===== src/rtl/writeback_stage_if.sv =====
// writeback_stage_if
// Groups the MEM->WB pipeline inputs and the regfile/CC write-back outputs
// of the LC-3b writeback stage into a single bundle.
//   Upstream side (driven by master, seen by the stage as inputs):
//     stall, valid_in, npc_in, ir_in, alu_in, mem_rdata_in, mem_addr_lsb_in,
//     dr_in, wb_sel_in, ld_reg_in, ld_cc_in
//   Write-back side (driven by the stage, seen by master as inputs):
//     ld_reg_store, ld_cc_store, reg_data, cc_data, dest_reg, valid,
//     npc, ir, retired
interface writeback_stage_if #(
  parameter int CNT_WIDTH = 16
);
  logic                 stall;
  logic                 valid_in;
  logic [15:0]          npc_in;
  logic [15:0]          ir_in;
  logic [15:0]          alu_in;
  logic [15:0]          mem_rdata_in;
  logic                 mem_addr_lsb_in;
  logic [2:0]           dr_in;
  logic [1:0]           wb_sel_in;
  logic                 ld_reg_in;
  logic                 ld_cc_in;

  logic                 ld_reg_store;
  logic                 ld_cc_store;
  logic [15:0]          reg_data;
  logic [2:0]           cc_data;
  logic [2:0]           dest_reg;
  logic                 valid;
  logic [15:0]          npc;
  logic [15:0]          ir;
  logic [CNT_WIDTH-1:0] retired;

  // Upstream / environment view.
  modport master (
    output stall, valid_in, npc_in, ir_in, alu_in, mem_rdata_in,
           mem_addr_lsb_in, dr_in, wb_sel_in, ld_reg_in, ld_cc_in,
    input  ld_reg_store, ld_cc_store, reg_data, cc_data, dest_reg, valid,
           npc, ir, retired
  );

  // Writeback stage view.
  modport slave (
    input  stall, valid_in, npc_in, ir_in, alu_in, mem_rdata_in,
           mem_addr_lsb_in, dr_in, wb_sel_in, ld_reg_in, ld_cc_in,
    output ld_reg_store, ld_cc_store, reg_data, cc_data, dest_reg, valid,
           npc, ir, retired
  );
endinterface


===== src/rtl/writeback_stage.sv =====
// writeback_stage
// Final LC-3b pipeline stage. Holds the MEM->WB pipeline register, selects
// the write-back value (ALU, memory word, sign-extended memory byte, NPC),
// derives NZP from it, and fires one-shot regfile/CC write strobes on the
// first cycle each instruction occupies the stage. Also counts retirements.
// Ports:
//   clk     - stage clock, all state on rising edge
//   reset_n - asynchronous active-low reset
//   wb      - writeback_stage_if.slave bundle (pipeline inputs, write-back
//             strobes/data, trace outputs and retired counter)
module writeback_stage #(
  parameter int CNT_WIDTH = 16
) (
  input  logic               clk,
  input  logic               reset_n,
  writeback_stage_if.slave   wb
);

  logic [15:0]          r_npc;
  logic [15:0]          r_ir;
  logic [15:0]          r_alu;
  logic [15:0]          r_mem_rdata;
  logic                 r_lsb;
  logic [2:0]           r_dr;
  logic [1:0]           r_wb_sel;
  logic                 r_ld_reg;
  logic                 r_ld_cc;
  logic                 r_valid;
  logic                 r_fresh;
  logic [CNT_WIDTH-1:0] r_retired;

  logic                 w_retire;
  logic [7:0]           w_byte;
  logic [15:0]          w_reg_data;
  logic                 w_n;
  logic                 w_z;

  // An instruction retires (and strobes) only in its first resident cycle,
  // so a stall never produces a repeated regfile/CC write.
  assign w_retire = r_valid & r_fresh;

  // Pipeline register and retired counter. While stalled all fields hold and
  // fresh drops, so the held instruction is no longer considered new.
  always_ff @(posedge clk or negedge reset_n) begin
    if (!reset_n) begin
      r_npc       <= '0;
      r_ir        <= '0;
      r_alu       <= '0;
      r_mem_rdata <= '0;
      r_lsb       <= 1'b0;
      r_dr        <= '0;
      r_wb_sel    <= '0;
      r_ld_reg    <= 1'b0;
      r_ld_cc     <= 1'b0;
      r_valid     <= 1'b0;
      r_fresh     <= 1'b0;
      r_retired   <= '0;
    end else begin
      if (!wb.stall) begin
        r_npc       <= wb.npc_in;
        r_ir        <= wb.ir_in;
        r_alu       <= wb.alu_in;
        r_mem_rdata <= wb.mem_rdata_in;
        r_lsb       <= wb.mem_addr_lsb_in;
        r_dr        <= wb.dr_in;
        r_wb_sel    <= wb.wb_sel_in;
        r_ld_reg    <= wb.ld_reg_in;
        r_ld_cc     <= wb.ld_cc_in;
        r_valid     <= wb.valid_in;
        r_fresh     <= wb.valid_in;
      end else begin
        r_fresh     <= 1'b0;
      end
      if (w_retire) begin
        r_retired <= r_retired + CNT_WIDTH'(1);
      end
    end
  end

  // Byte lane for LDB: odd address selects the high byte.
  assign w_byte = r_lsb ? r_mem_rdata[15:8] : r_mem_rdata[7:0];

  // Write-back value select.
  always_comb begin
    w_reg_data = r_alu;
    case (r_wb_sel)
      2'b00:   w_reg_data = r_alu;
      2'b01:   w_reg_data = r_mem_rdata;
      2'b10:   w_reg_data = {{8{w_byte[7]}}, w_byte};
      2'b11:   w_reg_data = r_npc;
      default: w_reg_data = r_alu;
    endcase
  end

  assign w_n = w_reg_data[15];
  assign w_z = (w_reg_data == 16'h0000);

  assign wb.reg_data     = w_reg_data;
  assign wb.cc_data      = {w_n, w_z, ~w_n & ~w_z};
  assign wb.ld_reg_store = w_retire & r_ld_reg;
  assign wb.ld_cc_store  = w_retire & r_ld_cc;
  assign wb.dest_reg     = r_dr;
  assign wb.valid        = r_valid;
  assign wb.npc          = r_npc;
  assign wb.ir           = r_ir;
  assign wb.retired      = r_retired;

endmodule


===== src/flat_wrapper.sv =====
// flat-port wrapper written by rule: the top's interface ports become plain ports
module writeback_stage_flat 
#(
  parameter int CNT_WIDTH = 16
)
  (clk, reset_n, wb_stall, wb_valid_in, wb_npc_in, wb_ir_in, wb_alu_in, wb_mem_rdata_in, wb_mem_addr_lsb_in, wb_dr_in, wb_wb_sel_in, wb_ld_reg_in, wb_ld_cc_in, wb_ld_reg_store, wb_ld_cc_store, wb_reg_data, wb_cc_data, wb_dest_reg, wb_valid, wb_npc, wb_ir, wb_retired);
  writeback_stage_if #(.CNT_WIDTH(CNT_WIDTH)) wb_i ();
  input  logic clk;
  input  logic reset_n;
  input wire logic [$bits(wb_i.stall)-1:0] wb_stall;
  input wire logic [$bits(wb_i.valid_in)-1:0] wb_valid_in;
  input wire logic [$bits(wb_i.npc_in)-1:0] wb_npc_in;
  input wire logic [$bits(wb_i.ir_in)-1:0] wb_ir_in;
  input wire logic [$bits(wb_i.alu_in)-1:0] wb_alu_in;
  input wire logic [$bits(wb_i.mem_rdata_in)-1:0] wb_mem_rdata_in;
  input wire logic [$bits(wb_i.mem_addr_lsb_in)-1:0] wb_mem_addr_lsb_in;
  input wire logic [$bits(wb_i.dr_in)-1:0] wb_dr_in;
  input wire logic [$bits(wb_i.wb_sel_in)-1:0] wb_wb_sel_in;
  input wire logic [$bits(wb_i.ld_reg_in)-1:0] wb_ld_reg_in;
  input wire logic [$bits(wb_i.ld_cc_in)-1:0] wb_ld_cc_in;
  output wire logic [$bits(wb_i.ld_reg_store)-1:0] wb_ld_reg_store;
  output wire logic [$bits(wb_i.ld_cc_store)-1:0] wb_ld_cc_store;
  output wire logic [$bits(wb_i.reg_data)-1:0] wb_reg_data;
  output wire logic [$bits(wb_i.cc_data)-1:0] wb_cc_data;
  output wire logic [$bits(wb_i.dest_reg)-1:0] wb_dest_reg;
  output wire logic [$bits(wb_i.valid)-1:0] wb_valid;
  output wire logic [$bits(wb_i.npc)-1:0] wb_npc;
  output wire logic [$bits(wb_i.ir)-1:0] wb_ir;
  output wire logic [$bits(wb_i.retired)-1:0] wb_retired;
  assign wb_i.stall = wb_stall;
  assign wb_i.valid_in = wb_valid_in;
  assign wb_i.npc_in = wb_npc_in;
  assign wb_i.ir_in = wb_ir_in;
  assign wb_i.alu_in = wb_alu_in;
  assign wb_i.mem_rdata_in = wb_mem_rdata_in;
  assign wb_i.mem_addr_lsb_in = wb_mem_addr_lsb_in;
  assign wb_i.dr_in = wb_dr_in;
  assign wb_i.wb_sel_in = wb_wb_sel_in;
  assign wb_i.ld_reg_in = wb_ld_reg_in;
  assign wb_i.ld_cc_in = wb_ld_cc_in;
  assign wb_ld_reg_store = wb_i.ld_reg_store;
  assign wb_ld_cc_store = wb_i.ld_cc_store;
  assign wb_reg_data = wb_i.reg_data;
  assign wb_cc_data = wb_i.cc_data;
  assign wb_dest_reg = wb_i.dest_reg;
  assign wb_valid = wb_i.valid;
  assign wb_npc = wb_i.npc;
  assign wb_ir = wb_i.ir;
  assign wb_retired = wb_i.retired;
  writeback_stage #(.CNT_WIDTH(CNT_WIDTH)) u_core (.clk(clk), .reset_n(reset_n), .wb(wb_i));
endmodule

===== config.mk =====
export PLATFORM = ihp-sg13g2
export DESIGN_NAME = writeback_stage_flat
export DESIGN_NICKNAME = d
export VERILOG_FILES = /design/src/rtl/writeback_stage_if.sv /design/src/rtl/writeback_stage.sv /design/src/flat_wrapper.sv
export SDC_FILE = /design/constraint.sdc
export NUM_CORES = 1
export LEC_CHECK = 0
export ABC_AREA = 1
export ABC_CLOCK_PERIOD_IN_PS = 1400
export BUFFER_PORTS_ARGS = -buffer_cell sg13g2_buf_2
export CAP_MARGIN = 20
export CORE_AREA = 17 17 178 181
export DETAILED_ROUTE_END_ITERATION = 8
export DIE_AREA = 0 0 195 198
export HOLD_SLACK_MARGIN = 0.12
export SYNTH_ARGS = -nofsm -noshare
export SYNTH_HDL_FRONTEND = slang
export SYNTH_SLANG_ARGS = --single-unit

===== constraint.sdc =====
create_clock -name clk -period 1.4 [get_ports clk]
set_input_delay 0.14 -clock clk [delete_from_list [all_inputs] [get_ports clk]]
set_output_delay 0.14 -clock clk [all_outputs]
set_load 0.01 [all_outputs]

===== ihp-sg13g2_excerpts/config.mk =====
# Some lines of ihp-sg13g2/config.mk
# A value set with ?= is a default, which the design's own settings replace.
export DONT_USE_CELLS += \
sg13g2_lgcp_1 \
sg13g2_sighold \
sg13g2_slgcp_1 \
sg13g2_dfrbp_2
export IO_PLACER_V ?= Metal2
export IO_PLACER_H ?= Metal3
export MIN_ROUTING_LAYER    ?= Metal2
export MAX_ROUTING_LAYER    ?= Metal5

===== ihp-sg13g2_excerpts/tech.lef =====
# Some lines of ihp-sg13g2/lef/sg13g2_tech.lef
LAYER Metal2
  TYPE ROUTING ;
  DIRECTION VERTICAL ;
  PITCH 0.48 ;
  WIDTH 0.20 ;
END Metal2
LAYER Metal3
  TYPE ROUTING ;
  DIRECTION HORIZONTAL ;
  PITCH 0.42 ;
  WIDTH 0.20 ;
END Metal3
LAYER Metal4
  TYPE ROUTING ;
  DIRECTION VERTICAL ;
  PITCH 0.48 ;
  WIDTH 0.20 ;
END Metal4
LAYER Metal5
  TYPE ROUTING ;
  DIRECTION HORIZONTAL ;
  PITCH 0.42 ;
  WIDTH 0.20 ;
END Metal5
# Some lines of ihp-sg13g2/lef/sg13g2_stdcell.lef
SITE CoreSite
  CLASS CORE ;
  SIZE 0.48 BY 3.78 ;
END CoreSite

===== ihp-sg13g2_excerpts/setRC.tcl =====
# Some lines of ihp-sg13g2/setRC.tcl
# kohm/um and pF/um, for estimates until the routed wires are extracted.
set_layer_rc -layer Metal2 -resistance 2.53519E-03 -capacitance 1.69121E-04
set_layer_rc -layer Metal3 -resistance 1.54329E-03 -capacitance 1.82832E-04
set_layer_rc -layer Metal4 -resistance 6.31424E-04 -capacitance 1.66454E-04
set_layer_rc -layer Metal5 -resistance 6.84051E-04 -capacitance 8.57431E-05
set_wire_rc -signal -resistance 2.07259E-03 -capacitance 1.73072E-04
set_wire_rc -clock -resistance 2.48603E-03 -capacitance 1.44812E-04

===== ihp-sg13g2_excerpts/cells.lib =====
/* An excerpt, not the whole library; the values are those that the flow read. It holds, for a
   selection of cell families, the type with the most instances after synthesis of run 1. It also
   covers part of the worst setup path after synthesis of run 1. Delay tables are given for some
   arcs of that path. Of an arc's conditions, only those that set its delay on the path are kept.
   Other cells, attributes and tables are omitted. */
/* ihp-sg13g2/lib/sg13g2_stdcell_typ_1p20V_25C.lib */
library (sg13g2_stdcell_typ_1p20V_25C) {
  delay_model : table_lookup;
  capacitive_load_unit (1,pf);
  leakage_power_unit : "1pW";
  time_unit : "1ns";
  voltage_unit : "1V";
  nom_temperature : 25;
  nom_voltage : 1.2;
  operating_conditions (sg13g2_stdcell_typ_1p20V_25C) {
    process : 1;
    temperature : 25;
    voltage : 1.2;
  }
  lu_table_template (TIMING_DELAY_7x7ds1) {
    variable_1 : input_net_transition;
    variable_2 : total_output_net_capacitance;
  }
  cell (sg13g2_dfrbpq_1) {
    area : 48.9888;
    cell_leakage_power : 510.516;
    pin (Q) {
      direction : "output";
      function : "IQ";
      max_capacitance : 0.3;
    }
    pin (CLK) {
      direction : "input";
      capacitance : 0.00276968;
    }
    pin (D) {
      direction : "input";
      capacitance : 0.00141962;
    }
    pin (RESET_B) {
      direction : "input";
      capacitance : 0.00508666;
    }
    ff (IQ,IQN) {
      clear : "RESET_B'";
      clocked_on : "CLK";
      next_state : "D";
    }
  }
  cell (sg13g2_mux2_1) {
    area : 18.144;
    cell_leakage_power : 246.339;
    pin (X) {
      direction : "output";
      function : "(!S*A0)+(S*A1)";
      max_capacitance : 0.3;
    }
    pin (A0) {
      direction : "input";
      capacitance : 0.00278055;
    }
    pin (A1) {
      direction : "input";
      capacitance : 0.00288461;
    }
    pin (S) {
      direction : "input";
      capacitance : 0.00505031;
    }
  }
  cell (sg13g2_nand2_1) {
    area : 7.2576;
    cell_leakage_power : 81.2456;
    pin (Y) {
      direction : "output";
      function : "!(A*B)";
      max_capacitance : 0.3;
    }
    pin (A) {
      direction : "input";
      capacitance : 0.00288593;
    }
    pin (B) {
      direction : "input";
      capacitance : 0.00297812;
    }
  }
  cell (sg13g2_nand3_1) {
    area : 9.072;
    pin (Y) {
      direction : "output";
      function : "!(A*B*C)";
      max_capacitance : 0.3;
      timing () {
        related_pin : "A";
        timing_sense : negative_unate;
        timing_type : combinational;
        cell_fall (TIMING_DELAY_7x7ds1) {
          index_1 ("0.0186, 0.0966, 0.174, 0.3294, 0.6408, 1.263, 2.5074");
          index_2 ("0.001, 0.0234, 0.039, 0.0648, 0.108, 0.18, 0.3");
          values ( \
            "0.0439296, 0.180243, 0.273306, 0.426913, 0.684112, 1.11264, 1.82685", \
            "0.0694206, 0.217081, 0.310674, 0.464647, 0.722055, 1.15111, 1.86538", \
            "0.0856332, 0.252329, 0.347774, 0.502035, 0.759518, 1.18809, 1.90242", \
            "0.108146, 0.311207, 0.416124, 0.575859, 0.834069, 1.2623, 1.97746", \
            "0.140848, 0.401689, 0.527262, 0.708536, 0.98259, 1.41476, 2.12781", \
            "0.187646, 0.531913, 0.692326, 0.915855, 1.23504, 1.70455, 2.43509", \
            "0.254861, 0.712685, 0.926169, 1.21319, 1.61689, 2.17871, 2.99382" \
          );
        }
      }
    }
    pin (A) {
      direction : "input";
      capacitance : 0.00287977;
    }
    pin (B) {
      direction : "input";
      capacitance : 0.00300949;
    }
    pin (C) {
      direction : "input";
      capacitance : 0.00297917;
    }
  }
  cell (sg13g2_nor2b_1) {
    area : 9.072;
    pin (Y) {
      direction : "output";
      function : "!(A+!B_N)";
      max_capacitance : 0.3;
      timing () {
        related_pin : "A";
        timing_sense : negative_unate;
        timing_type : combinational;
        cell_rise (TIMING_DELAY_7x7ds1) {
          index_1 ("0.0186, 0.0966, 0.174, 0.3294, 0.6408, 1.263, 2.5074");
          index_2 ("0.001, 0.0234, 0.039, 0.0648, 0.108, 0.18, 0.3");
          values ( \
            "0.035322, 0.168088, 0.258256, 0.406608, 0.655046, 1.06863, 1.75833", \
            "0.0582541, 0.20336, 0.293643, 0.442558, 0.691437, 1.1055, 1.79641", \
            "0.0706163, 0.236802, 0.328509, 0.477004, 0.725775, 1.13966, 1.83025", \
            "0.0874777, 0.29499, 0.396034, 0.549591, 0.798989, 1.21307, 1.90281", \
            "0.110197, 0.382883, 0.507566, 0.682776, 0.945476, 1.363, 2.05223", \
            "0.139934, 0.503086, 0.664438, 0.88547, 1.19399, 1.64713, 2.34657", \
            "0.178388, 0.659803, 0.878622, 1.17002, 1.56731, 2.11396, 2.89765" \
          );
        }
      }
    }
    pin (A) {
      direction : "input";
      capacitance : 0.00292348;
    }
    pin (B_N) {
      direction : "input";
      capacitance : 0.00226593;
    }
  }
  cell (sg13g2_xnor2_1) {
    area : 14.5152;
    pin (Y) {
      direction : "output";
      function : "!(A^B)";
      max_capacitance : 0.3;
      timing () {
        related_pin : "B";
        timing_sense : positive_unate;
        timing_type : combinational;
        when : "A";
        cell_fall (TIMING_DELAY_7x7ds1) {
          index_1 ("0.0186, 0.0966, 0.174, 0.3294, 0.6408, 1.263, 2.5074");
          index_2 ("0.001, 0.0234, 0.039, 0.0648, 0.108, 0.18, 0.3");
          values ( \
            "0.0719399, 0.16319, 0.226812, 0.332832, 0.510714, 0.807499, 1.30246", \
            "0.103958, 0.197621, 0.261463, 0.36738, 0.544958, 0.841922, 1.3369", \
            "0.124748, 0.219568, 0.283388, 0.389361, 0.566959, 0.863857, 1.35867", \
            "0.154555, 0.252014, 0.315671, 0.421833, 0.598694, 0.895938, 1.39053", \
            "0.19492, 0.296388, 0.360298, 0.466335, 0.643191, 0.939194, 1.43381", \
            "0.244924, 0.354675, 0.419307, 0.524735, 0.701758, 0.997893, 1.49123", \
            "0.304219, 0.432399, 0.497355, 0.60497, 0.782212, 1.07803, 1.5721" \
          );
        }
      }
    }
    pin (A) {
      direction : "input";
      capacitance : 0.00562179;
    }
    pin (B) {
      direction : "input";
      capacitance : 0.00508831;
    }
  }
}

* Word level (Yosys, flattened, before mapping)
Cells that the tools add are included.
Cells by class: add/subtract/negate cells 1, equal/unequal tests 3, mux-type cells 3, bitwise logic cells 6, reductions and logical operators 2
Operators by type and width (count):
- $pmux W16 S4 | 1
- $add A16 B1 Y16 const B | 1
- $logic_not A16 Y1 | 1
- $mux W8 | 1
- $and A1 B1 Y1 | 4
- $eq A2 B2 Y1 const B | 2
- $eq A2 B1 Y1 const B | 1
- $logic_not A2 Y1 | 1
- $not A1 Y1 | 2
- $mux W1 | 1
Storage, ports and cells: flip-flop bits (word level) 90, output and inout port bits 73

* Depth between registers and ports, before layout
Gate-level depths: netlist of run 1.
word-level depth 5, mapped depth 10

* Least setup slack after synthesis of run 1
Ideal clock, no wire load.
path kind register to register, start point register u_core.r_retired[2] (netlist: u_core.wb.retired[2]), end point register u_core.r_retired[15] (netlist: u_core.wb.retired[15]), library setup time 123 ps, data arrival time 1276 ps, setup slack 1 ps, stages on the path, launching flop included 9, clock period less this slack 1399 ps, path through dfrbpq_1 > nand2_1 > nor2b_1 > nand3_1 > nor3_2 > nand4_1 > nor3_2 > nand3_1 > xnor2_1
On the way: word-level cells in the longest chain between the ends 1
Ends and longest elaborated chain:
- start, declared | line writeback_stage.sv:30 | logic [CNT_WIDTH-1:0] r_retired;
- start signal, assigned | line writeback_stage.sv:75 | r_retired <= r_retired + CNT_WIDTH'(1);
- $add A16 B1 Y16 | line writeback_stage.sv:75
No other way between the ends. A chain may end at the register's enable or synchronous reset.

* Final worst setup path of run 1
start point register u_core.r_wb_sel[0], end point output wb_cc_data[0]
On the way: word-level cells in the longest chain between the ends 5
Ends and longest elaborated chain:
- start, declared | line writeback_stage.sv:25 | logic [1:0] r_wb_sel;
- start signal, assigned | line writeback_stage.sv:66 | r_wb_sel <= wb.wb_sel_in;
- $eq A2 B2 Y1 (tied with other cells) | line writeback_stage.sv:86 | case (r_wb_sel)
- $pmux W16 S4 (*) | line writeback_stage.sv:86
- $logic_not A16 Y1 | line writeback_stage.sv:96 | assign w_z = (w_reg_data == 16'h0000);
- $not A1 Y1 | line writeback_stage.sv:99 | assign wb.cc_data = {w_n, w_z, ~w_n & ~w_z};
- $and A1 B1 Y1 (*) | line writeback_stage.sv:99
- end, declared | line flat_wrapper.sv:24 | output wire logic [$bits(wb_i.cc_data)-1:0] wb_cc_data;
Every way passes the cells marked *; elsewhere a longest branch is shown, timed or not.

* The excerpt's cells in the synthesized netlist of run 1
Cells by type:
- dfrbpq_1 | count 90, area 4409.0 µm²
- mux2_1 | count 65, area 1179.4 µm²
- nand2_1 | count 36, area 261.3 µm²
- nand3_1 | count 13, area 117.9 µm²
- nor2b_1 | count 8, area 72.6 µm²
- xnor2_1 | count 5, area 72.6 µm²
- other types (18) | count 121, area 1039.4 µm²
- total | count 338, area 7152.1 µm²

* Worst setup path after synthesis of run 1, arc by arc
Ideal clock, no wire load.
Launch: path kind register to register, clock arrival at the launching flip-flop 0.0000 ns
Arc by arc:
- dfrbpq_1 | pins CLK -> Q, edges rise -> rise, input transition 0.0000 ns, output load 0.0218 pF, arc delay 0.2079 ns
- nand2_1 | pins A -> Y, edges rise -> fall, input transition 0.0971 ns, output load 0.0028 pF, arc delay 0.0623 ns
- nor2b_1 | pins A -> Y, edges fall -> rise, input transition 0.0437 ns, output load 0.0093 pF, arc delay 0.0934 ns
- nand3_1 | pins B -> Y, edges rise -> fall, input transition 0.0980 ns, output load 0.0133 pF, arc delay 0.1586 ns
- nor3_2 | pins C -> Y, edges fall -> rise, input transition 0.1376 ns, output load 0.0141 pF, arc delay 0.1404 ns
- nand4_1 | pins A -> Y, edges rise -> fall, input transition 0.1377 ns, output load 0.0136 pF, arc delay 0.2024 ns
- nor3_2 | pins C -> Y, edges fall -> rise, input transition 0.1933 ns, output load 0.0170 pF, arc delay 0.1683 ns
- nand3_1 | pins A -> Y, edges rise -> fall, input transition 0.1621 ns, output load 0.0079 pF, arc delay 0.1334 ns
- xnor2_1 | pins B -> Y, edges fall -> fall, input transition 0.1100 ns, output load 0.0014 pF, arc delay 0.1094 ns
At the end point: data arrival time 1.2762 ns, required time 1.2770 ns, setup slack 0.0008 ns

==> results of run 1 <==
-- layer usage --
metal	vias up	track usage, %	wire length [µm]	part of all wire (%)
Metal2	1552	15.64	9755	53
Metal4	0	0	104	0.56
Metal5	-	0	0	0
Metal3	28	10.91	8556	46
Metal1	1828	-	-	-
-- cells by family (layout without fill, tap and decap cells) --
kind of cell    count (synthesis)  after routing  synth area share, %
xor+xnor                        9              9                1.827
compound gates                 35             35                4.816
mux                            65             65                16.49
flops                          90             90                61.65
buf+inv                        36            341                3.120
simple gates                  103            103                12.10
-- worst paths after layout --
check	from	end	cells past startpoint
worst max register to register	u_core.wb.retired[3]	u_core.wb.retired[13]	9
worst max-delay path	u_core.r_wb_sel[0]	wb_cc_data[0]	11
worst min-delay path	reset_n	u_core.wb.retired[9]	2
worst min register to register	u_core.wb.retired[15]	u_core.wb.retired[15]	1
min in group clk	wb_stall	u_core.r_wb_sel[1]	4
max in group asynchronous	reset_n	u_core.wb.npc[3]	3
-- where the power goes --
part           switching, W  internal [W]
Sequential         0.000118       0.00374
Combinational      0.000452      0.000592
Clock              0.000786       0.00172
-- through the flow --
stage	total power, W	util [%]	area [µm²]	hold slack (ns)
global route	0.007678	43.58	11090	0.2172
detailed placement	0.004719	34.60	8807	0.2778
CTS	0.007428	43.17	10990	0.2201
floorplan	0.004234	-	7152	0.2370
finish	0.007411	43.58	11090	0.1977
global placement	0.004698	34.60	8807	0.2781
-- what timing repair did --
| item | in CTS | in global routing |
|---|---|---|
| resized for setup | 23 | 12 |
| endpoints found under the setup margin | 13 | 14 |
| pin swaps | 13 | 9 |
| gates cloned | 0 | 0 |
| hold buffers | 73 | 0 |
| setup buffers | 24 | 8 |
| hold endpoints to repair | 74 | 0 |
-- layout by cell type (no fill, tap or decap), types with 16 or more instances in the layout --
| cell | instances |
|---|---|
| inv_1 | 22 |
| dfrbpq_1 | 87 |
| buf_16 | 16 |
| nand2_1 | 34 |
| nor2_1 | 16 |
| a21oi_1 | 16 |
| buf_2 | 156 |
| mux2_1 | 65 |
| dlygate4sd3_1 | 73 |
| buf_1 | 60 |
-- critical path, stage by stage, from the launching register on --
cell and delay [ns]:
dfrbpq_2 0.21, nand2_1 0.05, inv_2 0.05, buf_4 0.10, a22oi_1 0.09, and2_1 0.11, o21ai_1 0.07, nor3_1 0.13
nand2_1 0.09, nor2_2 0.10, nor2_2 0.06, buf_2 0.09
-- layout make-up --
type	instances	area, µm²	share of cell area [%]
clock buffers	17	749.3	6.755
clock inverters	6	32.66	0.2944
inverters	21	123.4	1.112
multi-input cells	212	2560	23.08
flip-flops and latches	90	4414	39.79
repair buffers	297	3213	28.97
==> metrics.yaml, run 1 <==
slew_headroom_pct: 91.03
via_per_inst: 5.300
core.rowCount: 42
antenna_found_initial: 0
hold_path_class: "primary input to asynchronous set/reset pin"
worst_slew_pin_slew_ns: 0.2250
first_iter_violations: 127
clockBufferDepth: 2
area_growth_pct: 55.10
critPathCaptureType: "output pin"
clockRootBuffer: "buf_8"
violations: "fanout limit, setup timing"
place_ws_ns: -0.04881
finalCriticalPeriod_ns: 1.573
cts_buffers: 17
drc: 0
fillCellCount: 1478
p_leak_nw: 1000
hpwl_um: 14200
synth_cells: 338
synth_cell_type_count: 24
cap_viol_max_count: 0
synth_commonest_cells: "90 x dfrbpq_1, 65 x mux2_1, 36 x nand2_1, 21 x inv_1, 21 x nor2_1"
syn_area_per_cell_um2: 21.16
finalHoldViolations: 0
outcome: "finished, violations left"
ir_drop_mv: 41.48
fp.dieH_um: 198
setup_tns_ns: -0.4291
dieArea_um2: 38610
tritoncts: "built"
syn_area_um2: 7152
fin_ws_ns: -0.1729
port_buffers: 148
crit_arrival_ns: 1.43
fp.coreArea_um2: 25450
fmax_mhz: 635.8
drv_fanout: 1
synthesis.nets: 414
drt_wl_total_um: 18420
die_w_um: 195
drive_gt1_share_pct: 31.42
synth_flop_cell: "dfrbpq_1"
start_util_pct: 28.10
rsz0062_at_grt: "yes"
nets: 715
setup_viol: 3
startpoint_type: "flip-flop"
layout.cells.non_filler: 643
path_class: "flip-flop to output pin"
avgRoutedWirePerCell_um: 28.64
required_ns: 1.26
slew_viol_final: 0
io_pins: 149
seq_area_frac_synth_pct: 61.65
clkTransAtPathRegs_ns: 0.03
htreeDepth: 4
synth_top_area_cell: "dfrbpq_1"
grt_max_degree: 17
synth_most_common_cell: "dfrbpq_1"
fin_worst_skew_ns: 0.001734
grt_first_pass_wirelength_um: 27890
grt-ovfl-total: 0
synth.area.top_cells: "dfrbpq_1 62%, mux2_1 16%, nand2_1 3.7%, nor2_1 2.1%, a21oi_1 2.0%"
ff2ff_setup_slack_ns: 0.04
nWellTaps: 0
powerDensity_nw_per_um2: 668.0
clk_latency_ns: 0.30
gr-usage-all-layers_pct: 6.502
place.gp.congestion: 0.5637
yosys_warnings: 1
clkSinkCount: 90
n_antenna_cell: 0
finalCritPeriodShare_pct: 112.4
synth_seq_cells: 90
ant_nets: 0
drt_pass1_iterations: 4
path_max_fanout: 6
post-place-cells: 527
synth_top_area_share_pct: 61.65
grt_pass1_vias: 3855
num_vias: 3408
No activity file was read; power rests on OpenSTA's default activity.
==> run 2, diff against run 1 <==
GPL_TIMING_DRIVEN = 0   (was unset)
==> run 2 against run 1 <==
Against the previous run:
- the run still ends with fanout limit, setup timing unresolved
- non-clock buffer count is 12 higher
- wire length grew 13%
- register-to-register slack better by 0.06 ns
- utilization rose by 1.1 points
- highest routed layer is now Metal5
- global-route usage grew 0.73 points
- clock-buffer cell count unchanged
- die area is the same
- via count up 6.7%
- clock power about the same
==> metrics.yaml, run 2 (synthesis gave the netlist of run 1 again) <==
rsz0062_at_grt: "yes"
grt_pass1_vias: 4088  # +6.0%
clkSinkCount: 90  # unchanged
clkTransAtPathRegs_ns: 0.03  # about the same
powerDensity_nw_per_um2: 660.1  # -1.2%
grt_first_pass_wirelength_um: 30710  # +10%
tritoncts: "built"
layout_commonest_cell: "buf_2"
fin_worst_skew_ns: 0.002903  # +0.001169 ns
hold_path_class: "primary input to asynchronous set/reset pin"
cap_viol_max_count: 0  # unchanged
drv_fanout: 1  # unchanged
post-place-cells: 515  # -2.3%
path_max_fanout: 6  # unchanged
fp.dieH_um: 198  # unchanged
ir_drop_mv: 10.89  # -74%
startpoint_type: "flip-flop"
p_sw_w: 0.001409  # +3.9%
timing.critical_path.cells: "buf_8, inv_8, nor2_2, o21ai_1, a21oi_2, inv_2, buf_8, nand4_1, buf_2, nor3_2, nand2_2, nor2_2, buf_1, buf_2"
clk_latency_ns: 0.29  # about the same
port_buffers: 147  # -0.68%
p_leak_nw: 988.0  # -1.2%
layout.cells.non_filler: 655  # +1.9%
clockRootBuffer: "buf_8"
drc: 0  # unchanged
antenna_found_initial: 0  # unchanged
violations: "fanout limit, setup timing"
die_w_um: 195  # unchanged
path_delay_family: "buffers and inverters"
pwr-share-comb_pct: 14.6  # +0.5 points
fp.coreArea_um2: 25450  # unchanged
core.rowCount: 42  # unchanged
io_pins: 149  # unchanged
start_util_pct: 28.10  # unchanged
n_antenna_cell: 0  # unchanged
cp_num_buf_inv: 7  # +4
dieArea_um2: 38610  # unchanged
htreeDepth: 4  # unchanged
path_class: "flip-flop to output pin"
cp_slowest_stage_delay_ns: 0.22  # about the same
nets: 727  # +1.7%
p_clk_share_pct: 33.7  # -0.2 points
finalHoldViolations: 0  # unchanged
grt-ovfl-total: 0  # unchanged
critPathCaptureType: "output pin"
ant_nets: 0  # unchanged
switching_share_pct: 18.77  # +0.48 points
hpwl_um: 15180  # +6.9%
fin_ws_ns: -0.2666  # -0.09365 ns
setup_tns_ns: -0.7100  # -0.2808 ns
p_int_w: 0.006096  # +0.69%
fmax_mhz: 600.0  # -5.6%
area_growth_pct: 58.98
crit_arrival_ns: 1.53  # +0.10 ns
drt_wl_total_um: 20720  # +13%
outcome: "finished, violations left"
gr-usage-all-layers_pct: 7.227  # +0.73 points
finalCritPeriodShare_pct: 119.0  # +6.7 points
first_iter_violations: 153  # +20%
drt_pass1_iterations: 4  # unchanged
worst_slew_pin_slew_ns: 0.2783  # +0.05329 ns
mostFrequentLayoutCells: "155 x buf_2, 82 x dfrbpq_1, 73 x dlygate4sd3_1, 68 x buf_1, 65 x mux2_1"
clockBufferDepth: 2  # unchanged
setup_viol: 5  # +2
slew_headroom_pct: 88.90  # -2.1 points
cts_buffers: 17  # unchanged
seqPwrFrac_pct: 51.7  # -0.4 points
required_ns: 1.26  # about the same
drive_gt1_share_pct: 32.98  # +1.6 points
cp_slowest_cell: "dfrbpq_2"
num_vias: 3636  # +6.7%
grt_max_degree: 17  # unchanged
avgRoutedWirePerCell_um: 31.63  # +10%
place.gp.congestion: 0.5715  # +1.4%
nWellTaps: 0  # unchanged
via_per_inst: 5.551  # +4.7%
finalCriticalPeriod_ns: 1.667  # +0.09366 ns
slew_viol_final: 0  # unchanged
-- run 2: changes by cell type in the layout (fill, tap and decap cells not counted), sizes merged --
cell  before  now
buf      241  253
-- run 2: path summary, 6_finish.rpt --
check                           slack (ns)                   from                     to  cells after the start
worst max-delay path                 -0.27     u_core.r_wb_sel[1]          wb_cc_data[1]                     14
worst min-delay path                  0.19                reset_n   u_core.wb.retired[3]                      2
worst max register to register        0.10   u_core.wb.retired[2]  u_core.wb.retired[15]                      8
worst min register to register        0.28  u_core.wb.retired[15]  u_core.wb.retired[15]                      1
max in group asynchronous             0.56                reset_n  u_core.r_mem_rdata[9]                      4
min in group clk                      0.25               wb_stall       u_core.wb.npc[6]                      3
-- run 2: metrics by stage --
step	area (µm²)	util (%)	worst slack [ns]	hold slack, ns	total power, W
2_1_floorplan	7152	-	0.0007873	0.2370	0.004234
3_3_place_gp	8486	33.34	-0.3923	0.2754	0.004647
3_5_place_dp	8704	34.20	-0.5938	0.2842	0.004696
4_1_cts	11270	44.30	-0.2663	0.2061	0.007523
5_1_grt	11370	44.67	-0.3937	0.2150	0.007765
6_report	11370	44.67	-0.2666	0.1939	0.007506
-- run 2: layer usage --
metal	global-route usage, %	vias up	wire (µm)
Metal5	0	-	2
Metal4	0.6026	2	741
Metal3	11.70	79	9192
Metal2	17.35	1695	10780
Metal1	-	1860	-
-- run 2: power groups by stage --
stage                     clock network (W)  logic, W  registers, W
after floorplan                           0  0.000350       0.00388
after detailed placement                  0  0.000808       0.00389
after CTS                           0.00259   0.00106       0.00387
final                               0.00253   0.00109       0.00388
after global placement                    0  0.000765       0.00388
after global routing                0.00268   0.00118       0.00391
-- run 2: area by class of cell --
| type | count | area (µm²) |
|---|---|---|
| buffer | 15 | 159.7 |
| clock buffer | 17 | 749.3 |
| clock inverter | 6 | 32.66 |
| fill | 1463 | 14080 |
| inverter | 21 | 143.3 |
| multi-input combinational | 212 | 2589 |
| sequential | 90 | 4424 |
| timing repair buffer | 294 | 3273 |
-- run 2: what timing repair did --
action                                  4_1_cts  5_1_grt
hold buffers                                 73        0
endpoints found under the setup margin       23       22
pin swaps                                    18       20
gates resized for setup                      45       27
setup buffers                                49       12
endpoints found under the hold margin        74        0
